## config.mk

```make
export PLATFORM = asap7
export DESIGN_NAME = axis_width_upsizer
export DESIGN_NICKNAME = d
export VERILOG_FILES = /design/src/rtl/axis_pkg.sv /design/src/rtl/axis_width_upsizer.sv
export SDC_FILE = /design/constraint.sdc
export NUM_CORES = 1
export LEC_CHECK = 0
export ABC_AREA = 1
export BUFFER_PORTS_ARGS = -buffer_cell BUFx4_ASAP7_75t_R
export CAP_MARGIN = 20
export CORE_MARGIN = 1
export CORE_UTILIZATION = 32
export CORNER = WC
export CTS_BUF_LIST = BUFx16f_ASAP7_75t_R
export DETAILED_ROUTE_END_ITERATION = 10
export HOLD_SLACK_MARGIN = 12.0
export PLACE_DENSITY = 0.47
export SYNTH_ARGS = -nofsm -noshare
export SYNTH_HDL_FRONTEND = slang
export SYNTH_SLANG_ARGS = --single-unit
```

## constraint.sdc

```tcl
# times in ps, capacitances in fF
create_clock -name clk_i -period 430 [get_ports clk_i]
set_input_delay 43 -clock clk_i [delete_from_list [all_inputs] [get_ports clk_i]]
set_output_delay 43 -clock clk_i [all_outputs]
set_load 2 [all_outputs]
```

## src/rtl/axis_pkg.sv

```systemverilog
// axis_pkg: helpers shared by the AXI Stream width-conversion blocks.
//   MAX_RATIO  - widest keep mask keep_mask() can describe.
//   keep_mask  - contiguous low-ones mask covering lanes 0..lane.
package axis_pkg;

  localparam int MAX_RATIO = 64;

  // Lanes 0..lane set, all higher lanes clear.
  function automatic logic [MAX_RATIO-1:0] keep_mask(input int lane);
    logic [MAX_RATIO-1:0] m;
    m = '0;
    for (int i = 0; i < MAX_RATIO; i++)
      if (i <= lane) m[i] = 1'b1;
    return m;
  endfunction

endpackage

```

## src/rtl/axis_width_upsizer.sv

```systemverilog
// axis_width_upsizer: packs RATIO narrow AXI Stream beats into one wide beat.
// A tlast beat flushes a partial word; tkeep marks the filled low lanes and
// unkept lanes carry zero data. The output is fully registered.
// Ports:
//   clk_i, arst_i            clock, async active-high reset
//   s_axis_*                 narrow input stream (tdata/tvalid/tlast/tuser/tready)
//   m_axis_*                 wide output stream (tdata/tkeep/tvalid/tlast/tuser/tready)
module axis_width_upsizer
  import axis_pkg::*;
#(
  parameter int S_DATA_WIDTH = 8,
  parameter int RATIO        = 4,
  parameter int TUSER_WIDTH  = 1
) (
  input  logic                             clk_i,
  input  logic                             arst_i,
  input  logic [S_DATA_WIDTH-1:0]          s_axis_tdata_i,
  input  logic                             s_axis_tvalid_i,
  input  logic                             s_axis_tlast_i,
  input  logic [TUSER_WIDTH-1:0]           s_axis_tuser_i,
  output logic                             s_axis_tready_o,
  input  logic                             m_axis_tready_i,
  output logic [S_DATA_WIDTH*RATIO-1:0]    m_axis_tdata_o,
  output logic [RATIO-1:0]                 m_axis_tkeep_o,
  output logic                             m_axis_tvalid_o,
  output logic                             m_axis_tlast_o,
  output logic [TUSER_WIDTH-1:0]           m_axis_tuser_o
);

  localparam int M_DATA_WIDTH = S_DATA_WIDTH * RATIO;
  localparam int LANE_W       = $clog2(RATIO);

  // Assembly state: lanes 0..RATIO-2 (the last lane is always the live beat).
  logic [LANE_W-1:0]                   lane_q, lane_d;
  logic [RATIO-2:0][S_DATA_WIDTH-1:0]  asm_q, asm_d;
  logic [TUSER_WIDTH-1:0]              acc_q, acc_d;

  // Output register.
  logic [RATIO-1:0][S_DATA_WIDTH-1:0]  m_data_q, m_data_d;
  logic [RATIO-1:0]                    m_keep_q, m_keep_d;
  logic                                m_last_q, m_last_d;
  logic [TUSER_WIDTH-1:0]              m_user_q, m_user_d;
  logic                                m_valid_q, m_valid_d;

  logic                                accept, complete, lane_full;
  logic [RATIO-1:0][S_DATA_WIDTH-1:0]  word;
  logic [MAX_RATIO-1:0]                keep_full;
  logic                                unused_keep;

  // Ready only looks at the downstream, never at the input beat itself.
  assign s_axis_tready_o = !m_valid_q | m_axis_tready_i;

  assign lane_full = (lane_q == LANE_W'(RATIO - 1));
  assign accept    = s_axis_tvalid_i & s_axis_tready_o;
  assign complete  = accept & (lane_full | s_axis_tlast_i);

  assign keep_full   = keep_mask(int'(lane_q));
  assign unused_keep = ^keep_full[MAX_RATIO-1:RATIO];

  // Word being completed: stored lanes below lane_q, live beat at lane_q,
  // zeros above so unkept lanes never leak stale assembly data.
  always_comb begin
    word = '0;
    for (int i = 0; i < RATIO - 1; i++)
      if (LANE_W'(i) < lane_q) word[i] = asm_q[i];
    for (int i = 0; i < RATIO; i++)
      if (LANE_W'(i) == lane_q) word[i] = s_axis_tdata_i;
  end

  always_comb begin
    lane_d    = lane_q;
    asm_d     = asm_q;
    acc_d     = acc_q;
    m_data_d  = m_data_q;
    m_keep_d  = m_keep_q;
    m_last_d  = m_last_q;
    m_user_d  = m_user_q;
    m_valid_d = m_valid_q;

    // Downstream took the word; a same-cycle completion below overrides.
    if (m_valid_q && m_axis_tready_i) m_valid_d = 1'b0;

    if (complete) begin
      m_data_d  = word;
      m_keep_d  = keep_full[RATIO-1:0];
      m_last_d  = s_axis_tlast_i;
      m_user_d  = acc_q | s_axis_tuser_i;
      m_valid_d = 1'b1;
      lane_d    = '0;
      acc_d     = '0;
    end else if (accept) begin
      for (int i = 0; i < RATIO - 1; i++)
        if (LANE_W'(i) == lane_q) asm_d[i] = s_axis_tdata_i;
      acc_d  = acc_q | s_axis_tuser_i;
      lane_d = lane_q + LANE_W'(1);
    end
  end

  always_ff @(posedge clk_i or posedge arst_i) begin
    if (arst_i) begin
      lane_q    <= '0;
      asm_q     <= '0;
      acc_q     <= '0;
      m_data_q  <= '0;
      m_keep_q  <= '0;
      m_last_q  <= 1'b0;
      m_user_q  <= '0;
      m_valid_q <= 1'b0;
    end else begin
      lane_q    <= lane_d;
      asm_q     <= asm_d;
      acc_q     <= acc_d;
      m_data_q  <= m_data_d;
      m_keep_q  <= m_keep_d;
      m_last_q  <= m_last_d;
      m_user_q  <= m_user_d;
      m_valid_q <= m_valid_d;
    end
  end

  assign m_axis_tdata_o  = M_DATA_WIDTH'(m_data_q);
  assign m_axis_tkeep_o  = m_keep_q;
  assign m_axis_tlast_o  = m_last_q;
  assign m_axis_tuser_o  = m_user_q;
  assign m_axis_tvalid_o = m_valid_q;

endmodule
```

==> results of run 1 <==
[logic make-up after synthesis]
group,synth area share [%]
buffers and inverters,13.38
DFF,45.72
AOI/OAI and AO/OA,20.49
and+or+nand+nor,20.33
other,0.07994
[report_power, final]
group | leakage (nW) | total (mW) | internal, mW | switching (mW)
logic | 422 | 0.389 | 0.158 | 0.230
clock network | 65.4 | 0.172 | 0.113 | 0.0591
registers | 145 | 0.252 | 0.224 | 0.0273
[final timing paths]
path	from	to
max	lane_q[1]	m_axis_tdata_o[23]
min reg2reg	m_axis_tkeep_o[0]	m_axis_tkeep_o[0]
min in group asynchronous	arst_i	m_axis_tdata_o[26]
max in group asynchronous	arst_i	m_axis_tuser_o
max reg2reg	lane_q[1]	m_axis_tdata_o[23]
min	s_axis_tuser_i	m_axis_tuser_o
[sequential cells by signal, summed over array words and instances, names as in the netlist]
register / flops
lane_q: 2
m_axis_tvalid_o: 1
acc_q: 1
m_axis_tuser_o: 1
asm_q: 24
m_axis_tlast_o: 1
m_axis_tdata_o: 32
m_axis_tkeep_o: 4
[final cells by class]
| class | count | area, um^2 | area share, % |
|---|---|---|---|
| Sequential cell | 66 | 25.02 | 37.34 |
| Timing Repair Buffer | 69 | 7.173 | 10.71 |
| Tap cell | 96 | 2.799 | 4.178 |
| Inverter | 82 | 3.732 | 5.571 |
| Tie cell | 66 | 2.887 | 4.309 |
| Multi-Input combinational cell | 190 | 22.34 | 33.34 |
| Clock buffer | 9 | 2.887 | 4.309 |
| Clock inverter | 3 | 0.1604 | 0.2394 |
[metal layers]
metal,up-vias,share of wire (%),global-route usage (%),wire length [um]
M7,-,0,0,0
M6,0,0,0,0
M5,0,4.0,2.283,42
M4,43,5.3,2.088,56
M3,109,50,12.12,532
M2,1915,41,13.46,432
M1,1298,-,-,-
[worst max-delay path, cell delays in order (launching register included)]
cell and delay [ps]:
DFFASRHQNx1 125, BUFx2 65, NOR2x2 25, BUFx2 67, AOI22x1 35, OAI21x1 22
[through the flow]
stage          hold slack [ps]  util (%)
2_1_floorplan            55.07         -
3_3_place_gp             81.37     37.91
3_5_place_dp             81.22     37.91
4_1_cts                  28.63     39.72
5_1_grt                  31.88     39.72
6_report                 29.78     39.72
[layout by cell type, fill, tap and decap left out, drive strengths merged]
| master | Yosys | final |
|---|---|---|
| OAI21 | 53 | 53 |
| OA21 | 1 | 1 |
| INV | 82 | 85 |
| OAI22 | 9 | 9 |
| TIEHI | 1 | 66 |
| NAND3 | 23 | 23 |
| NAND2 | 58 | 58 |
| AOI21 | 4 | 4 |
| BUF | 25 | 78 |
| AOI211 | 1 | 1 |
| NOR2 | 16 | 16 |
| DFFASRHQN | 66 | 66 |
| AO21 | 9 | 9 |
| AND3 | 1 | 1 |
| AOI22 | 15 | 15 |
==> impl_metrics.json, run 1 <==
{
  "status": "finished, final reports clean",
  "viasPerCell": 5.792,
  "dr.pass1.iters": 3,
  "timing.final.ws_setup_ps": 49.67,
  "cts_sinks": 66,
  "grt_overflow": 0,
  "dp_hpwl_um": 744.1,
  "yosys.area.top_type": "DFFASRHQNx1",
  "start_util_pct": 32.44,
  "clkTransAtPathRegs_ps": 14,
  "fin_setup_tns_ps": 0,
  "dp_cells": 569,
  "dp_slack_ps": 53.75,
  "setup_violations": 0,
  "critPathRequiredTime_ps": 457,
  "postCtsSetupBuffers": 0,
  "ys_top_cells_by_area": "DFFASRHQNx1, OAI21x1, NAND2x1",
  "layout-drive-gt1-share_pct": 21.24,
  "leakage_nw": 632.6,
  "ctsResizeCount": 0,
  "power.density_mw_per_mm2": 12130,
  "fillers": 888,
  "vdd_drop_max_mv": 2.789,
  "core_region_area_um2": 168.7,
  "drc": 0,
  "track_usage_pct": 6.124,
  "vias": 3365,
  "die_h_um": 15.08,
  "cts_tree": "done",
  "synth_common_cells": "INVx1, DFFASRHQNx1, OAI21x1",
  "num_rows": 48,
  "synth_cells": 364,
  "dieArea_um2": 227.3,
  "grt_max_degree": 38,
  "holdPathStages": 3,
  "synth.distinct_cells": 23,
  "final_cells": 581,
  "rrSetupSlack_ps": 50,
  "synth_warnings": 1,
  "grt_pass1_wl_um": 1736,
  "synth_most_common_cell": "INVx1",
  "numCtsBuffers": 9,
  "worst_setup_path_end_kind": "flop",
  "drt_first_iter_violations": 42,
  "diodes": 0,
  "synth_flop_cell": "DFFASRHQNx1",
  "crit_type": "reg2reg",
  "rsz0062_at_grt": "no",
  "clockBufferDepth": 2,
  "relSlewSlack_pct": 42.48,
  "io_pins": 54,
  "yosysTopAreaCellShare_pct": 45.72,
  "clock_skew_ps": 5.033,
  "maxCapViolations": 0,
  "ant_nets": 0,
  "tightest_slew_ps": 184.1,
  "cts_root_buffer": "BUFx16f",
  "wl_um": 1062,
  "critPathLaunchType": "flop",
  "drv_slew": 0,
  "finalCritPeriodShare_pct": 88.45,
  "hold_path_class": "in2reg",
  "place_congestion": 0.5306,
  "final_nets": 498,
  "ys_ff_latch": 66,
  "clk_latency_ps": 66,
  "hold_viol": 0,
  "place_area_um2": 63.95,
  "ys_async_sr_fraction_pct": 100.0,
  "critPathMaxFanout": 8,
  "cts_max_level": 3,
  "period_needed_ps": 380.3,
  "p_total_mw": 0.8128,
  "synth-seq-area-share_pct": 45.72,
  "worst_r2r_path_depth": 5,
  "max_freq_mhz": 2629,
  "grt_pass1_vias": 3400,
  "area_growth_pct": 22.43,
  "final_area_um2": 67.00,
  "synth_area_um2": 54.72,
  "arrival_ps": 408,
  "port_buffers": 53,
  "holdBufCountCts": 0,
  "syn_area_per_cell_um2": 0.1503,
  "die_w_um": 15.08,
  "wl_per_cell_um": 1.828
}
No activity file was read; power rests on OpenSTA's default activity.
==> run 2: changes to the inputs <==
Settings changed: GPL_TIMING_DRIVEN from default to 0.
==> run 2 against run 1 <==
Net effect:
- clock-buffer cell count unchanged
- final cell count increased by 1.0%
- clock skew decreased by 1.0 ps
- largest power group unchanged
- utilization increased by 1.1 points
==> impl_metrics.json, run 2 (synthesis gave the netlist of run 1 again) <==
{
  "diodes": 0,
  "vias": 3453,
  "regArea_um2": 25.02,
  "dieArea_um2": 227.3,
  "die_h_um": 15.08,
  "clock_skew_ps": 3.987,
  "hold_viol": 0,
  "dp_slack_ps": 52.90,
  "switching_share_pct": 38.91,
  "final_nets": 502,
  "period_needed_ps": 379.4,
  "leakage_nw": 679.6,
  "drv_slew": 0,
  "dr.pass1.iters": 3,
  "track_usage_pct": 6.725,
  "max_freq_mhz": 2635,
  "critPathMaxFanout": 10,
  "worst_r2r_path_depth": 7,
  "arrival_ps": 409,
  "finalCritPeriodShare_pct": 88.24,
  "place_congestion": 0.5518,
  "status": "finished, final reports clean",
  "dp_hpwl_um": 814.7,
  "cts_max_level": 3,
  "dp_cells": 572,
  "hold-worst-slack_ps": 31.41,
  "area_growth_pct": 25.77,
  "critPathLaunchType": "flop",
  "final_common_cell": "INVx1",
  "critPathRequiredTime_ps": 460,
  "timing.final.ws_setup_ps": 50.56,
  "wl_um": 1157,
  "worst_setup_path_end_kind": "flop",
  "port_buffers": 45,
  "io_pins": 54,
  "p_switching_mw": 0.3243,
  "holdPathStages": 3,
  "wl_per_cell_um": 1.971,
  "p_seq_share_pct": 29.8,
  "final_cells": 587,
  "final_area_um2": 68.82,
  "cts_tree": "done",
  "setup_violations": 0,
  "clockPowerShare_pct": 20.9,
  "layout_common_cells": "INVx1, DFFASRHQNx1, TIEHIx1",
  "tightest_slew_ps": 155.6,
  "core_region_area_um2": 168.7,
  "hold_path_class": "in2reg",
  "viasPerCell": 5.882,
  "crit_type": "reg2reg",
  "cts_root_buffer": "BUFx16f",
  "rrSetupSlack_ps": 51,
  "ant_nets": 0,
  "fillers": 844,
  "wl_m2_um": 480,
  "maxCapViolations": 0,
  "vdd_drop_max_mv": 2.364,
  "internal_power_mw": 0.5085,
  "clk_latency_ps": 64,
  "power.density_mw_per_mm2": 12110,
  "p_total_mw": 0.8335,
  "rsz0062_at_grt": "no",
  "layout-drive-gt1-share_pct": 21.59,
  "p_comb_share_pct": 49.3,
  "wl_m3_um": 576,
  "start_util_pct": 32.44,
  "place_area_um2": 65.62,
  "largest_reg_flops": 32,
  "cts_sinks": 66,
  "numCtsBuffers": 9,
  "grt_pass1_vias": 3446,
  "grt_pass1_wl_um": 1871,
  "relSlewSlack_pct": 51.39,
  "drc": 0,
  "clkTransAtPathRegs_ps": 14,
  "drt_first_iter_violations": 46,
  "grt_overflow": 0,
  "clockBufferDepth": 2,
  "die_w_um": 15.08,
  "multi_input_area_um2": 22.34,
  "wl_m4_um": 49,
  "num_rows": 48,
  "grt_max_degree": 27
}
## run 2: cell types whose count changed in the layout (fill, tap and decap cells not counted), sizes merged
cell  previous run  this run
BUF             78        82
INV             85        87
## run 2: routing by layer
layer  part of all wire [%]  track usage [%]  vias to the layer above
M7                        0                0                        -
M1                        -                -                     1308
M4                      4.2            1.496                       51
M3                       50            13.21                      126
M6                        0                0                        0
M5                      4.3            2.953                        0
M2                       41            15.23                     1968
## run 2: area by class of cell
| type | instances | share of cell area, % |
|---|---|---|
| tap | 96 | 4.068 |
| clock inverter | 5 | 0.3390 |
| sequential | 66 | 36.36 |
| timing repair buffer | 48 | 7.712 |
| buffer | 25 | 5.254 |
| clock buffer | 9 | 4.195 |
| multi-input combinational | 190 | 32.46 |
| tie | 66 | 4.195 |
| inverter | 82 | 5.424 |
## run 2: path summary, 6_finish.rpt
kind | start | endpoint
setup reg to reg | lane_q[0] | asm_q[2]
hold reg to reg | m_axis_tkeep_o[0] | m_axis_tkeep_o[0]
hold / removal | s_axis_tuser_i | m_axis_tuser_o
setup / recovery | lane_q[0] | asm_q[2]
min in group asynchronous | arst_i | m_axis_tkeep_o[0]
max in group asynchronous | arst_i | m_axis_tdata_o[10]
## run 2: timing repair
item,4_1_cts,5_1_grt
hold buffers,1,0
resized for setup,0,0
endpoints found under the hold margin,15,0
setup endpoints to repair,0,0
setup buffers,0,0
## run 2: power groups by stage
stage / Sequential, mW / Clock (mW) / Combinational, mW
floorplan: 0.249 / 0 / 0.318
global placement: 0.251 / 0 / 0.412
detailed placement: 0.251 / 0 / 0.415
CTS: 0.249 / 0.177 / 0.417
global route: 0.252 / 0.182 / 0.435
finish: 0.249 / 0.174 / 0.411
## run 2: per-stage QoR
| step | util [%] | setup TNS, ps |
|---|---|---|
| 6_report | 40.80 | 0 |
| 3_5_place_dp | 38.91 | 0 |
| 4_1_cts | 40.80 | 0 |
| 5_1_grt | 40.80 | 0 |
| 2_1_floorplan | - | 0 |
| 3_3_place_gp | 38.51 | -4787 |
## run 2: critical path: stages, from the launching register on
cell	delay, ps
DFFASRHQNx1	100
BUFx12f	42
INVx2	22
AOI21x1	30
NAND2x2	47
BUFx6f	53
OAI21x1	24
NAND2x2	21
==> run 3: changes to the inputs <==
Settings changed: PLACE_DENSITY 0.47 to 0.49, SKIP_LAST_GASP from default to 1.
Clock period 430 ps to 340 ps, I/O delays scaled along.
==> run 3 against run 2 <==
Net effect:
- the flow now finishes with violations (setup timing)
- final cell count grew 6.0%
- total power increased by 33%
- highest routed layer unchanged
- worst hold slack worse by 12 ps
- final area up 6.2%
- fmax is 9.9% higher
==> impl_metrics.json, run 3 (synthesis gave the netlist of run 1 again) <==
{
  "diodes": 0,
  "hold_viol": 0,
  "grt_max_degree": 21,
  "wl_m2_um": 508,
  "status": "complete, but fails checks",
  "num_rows": 48,
  "dp_slack_ps": -23.09,
  "drt_first_iter_violations": 65,
  "p_seq_share_pct": 28.2,
  "largest_reg_flops": 32,
  "cts_max_level": 3,
  "track_usage_pct": 6.681,
  "timing.rr.start": "lane_q[0]",
  "wl_um": 1203,
  "fillers": 849,
  "internal_power_mw": 0.6797,
  "worst_setup_path_end_kind": "flop",
  "grtUsagem3_pct": 13.29,
  "rsz0062_at_grt": "yes",
  "dr.pass1.iters": 3,
  "post-route-util_pct": 43.33,
  "dp_hpwl_um": 813.4,
  "ant_nets": 0,
  "max_freq_mhz": 2896,
  "die_w_um": 15.08,
  "p_total_mw": 1.112,
  "grt_pass1_wl_um": 1859,
  "relSlewSlack_pct": 68.85,
  "layout_common_cells": "INVx1, DFFASRHQNx1, TIEHIx1",
  "viasPerCell": 5.785,
  "final_area_um2": 73.08,
  "p_switching_mw": 0.4319,
  "clockPowerShare_pct": 20.3,
  "clockBufferDepth": 2,
  "layout-drive-gt1-share_pct": 28.14,
  "crit_type": "reg2reg",
  "hold_path_class": "in2reg",
  "drc": 0,
  "timing.final.ws_setup_ps": -5.255,
  "grtUsagem2_pct": 15.09,
  "critPathRequiredTime_ps": 371,
  "setup_violations": 23,
  "tightest_slew_ps": 99.69,
  "critPathLaunch": "lane_q[0]",
  "critPathLaunchType": "flop",
  "critPathMaxFanout": 10,
  "grt_pass1_vias": 3457,
  "port_buffers": 45,
  "area_growth_pct": 33.55,
  "period_needed_ps": 345.3,
  "numCtsBuffers": 9,
  "start_util_pct": 32.44,
  "hold-worst-slack_ps": 19.70,
  "cts_tree": "done",
  "io_pins": 54,
  "arrival_ps": 377,
  "grt_util_m4_pct": 1.462,
  "cts_sinks": 66,
  "final_common_cell": "INVx1",
  "vdd_drop_max_mv": 3.342,
  "cts_root_buffer": "BUFx16f",
  "maxCapViolations": 0,
  "p_comb_share_pct": 51.5,
  "vias": 3598,
  "drv_slew": 0,
  "finalCritPeriodShare_pct": 101.5,
  "violations": "setup timing",
  "wl_per_cell_um": 1.934,
  "die_h_um": 15.08,
  "grt-busiest-layer": "M2",
  "core_region_area_um2": 168.7,
  "hold_path_startpoint": "s_axis_tdata_i[6]",
  "switching_share_pct": 38.83,
  "wl_m4_um": 52,
  "clk_latency_ps": 65,
  "grt_overflow": 0,
  "dieArea_um2": 227.3,
  "clock_skew_ps": 4.380,
  "clkTransAtPathRegs_ps": 15,
  "final_nets": 535,
  "power.density_mw_per_mm2": 15220,
  "place_area_um2": 65.80,
  "place_congestion": 0.5440,
  "wl_m3_um": 595,
  "leakage_nw": 755.4
}
## run 3: cell types whose count changed in the layout (fill, tap and decap cells not counted), sizes merged
cell / change
BUF: +33
INV: +2
## run 3: final cells by class
cell class	instances	area (um^2)	share of cell area, %
plain buffers	23	3.441	4.709
clock buffers	9	2.887	3.951
clock inverters	7	0.3791	0.5188
inverters	82	3.849	5.267
multi-input cells	190	22.85	31.27
flip-flops and latches	66	25.02	34.24
well taps	96	2.799	3.831
tie cells	66	2.887	3.951
repair buffers	83	8.967	12.27
## run 3: critical path, cell delays in order, from the launching register on
cell         delay (ps)
DFFASRHQNx1          84
BUFx12               44
OAI21x1              24
BUFx3                37
NOR2x2               32
BUFx12f              42
NAND3x1              23
NAND2x2              19
## run 3: final timing paths
path	end	slack, ps	depth (start not counted)
hold reg to reg	m_axis_tkeep_o[0]	82	1
setup reg to reg	asm_q[2]	-5	7
setup / recovery	asm_q[2]	-5	7
max in group asynchronous	asm_q[9]	162	6
min in group asynchronous	m_axis_tkeep_o[0]	23	3
hold / removal	m_axis_tdata_o[30]	20	3
## run 3: through the flow
step / TNS (ps) / std cells
after floorplan: -1.889 / 429
after global placement: -10572 / 570
after detailed placement: -918.9 / 573
after CTS: -281.5 / 605
after global routing: -403.5 / 622
final: -39.38 / 622
## run 3: timing repair
item,CTS,global route
setup buffers,14,16
hold buffers,1,0
pin swaps,9,9
gates resized for setup,12,20
endpoints found under the setup margin,65,56
endpoints found under the hold margin,11,0
gates cloned,1,3
## run 3: routing by layer
layer | up-vias | part of all wire [%]
M7 | - | 0
M6 | 0 | 0
M5 | 0 | 3.8
M4 | 48 | 4.3
M3 | 117 | 49
M2 | 2060 | 42
M1 | 1373 | -
## run 3: power by group through the flow
stage          logic, mW  registers (mW)  clock network (mW)
2_1_floorplan      0.403           0.314                   0
3_3_place_gp       0.520           0.317                   0
3_5_place_dp       0.525           0.317                   0
4_1_cts            0.553           0.314               0.228
5_1_grt            0.605           0.318               0.235
6_report           0.573           0.314               0.225
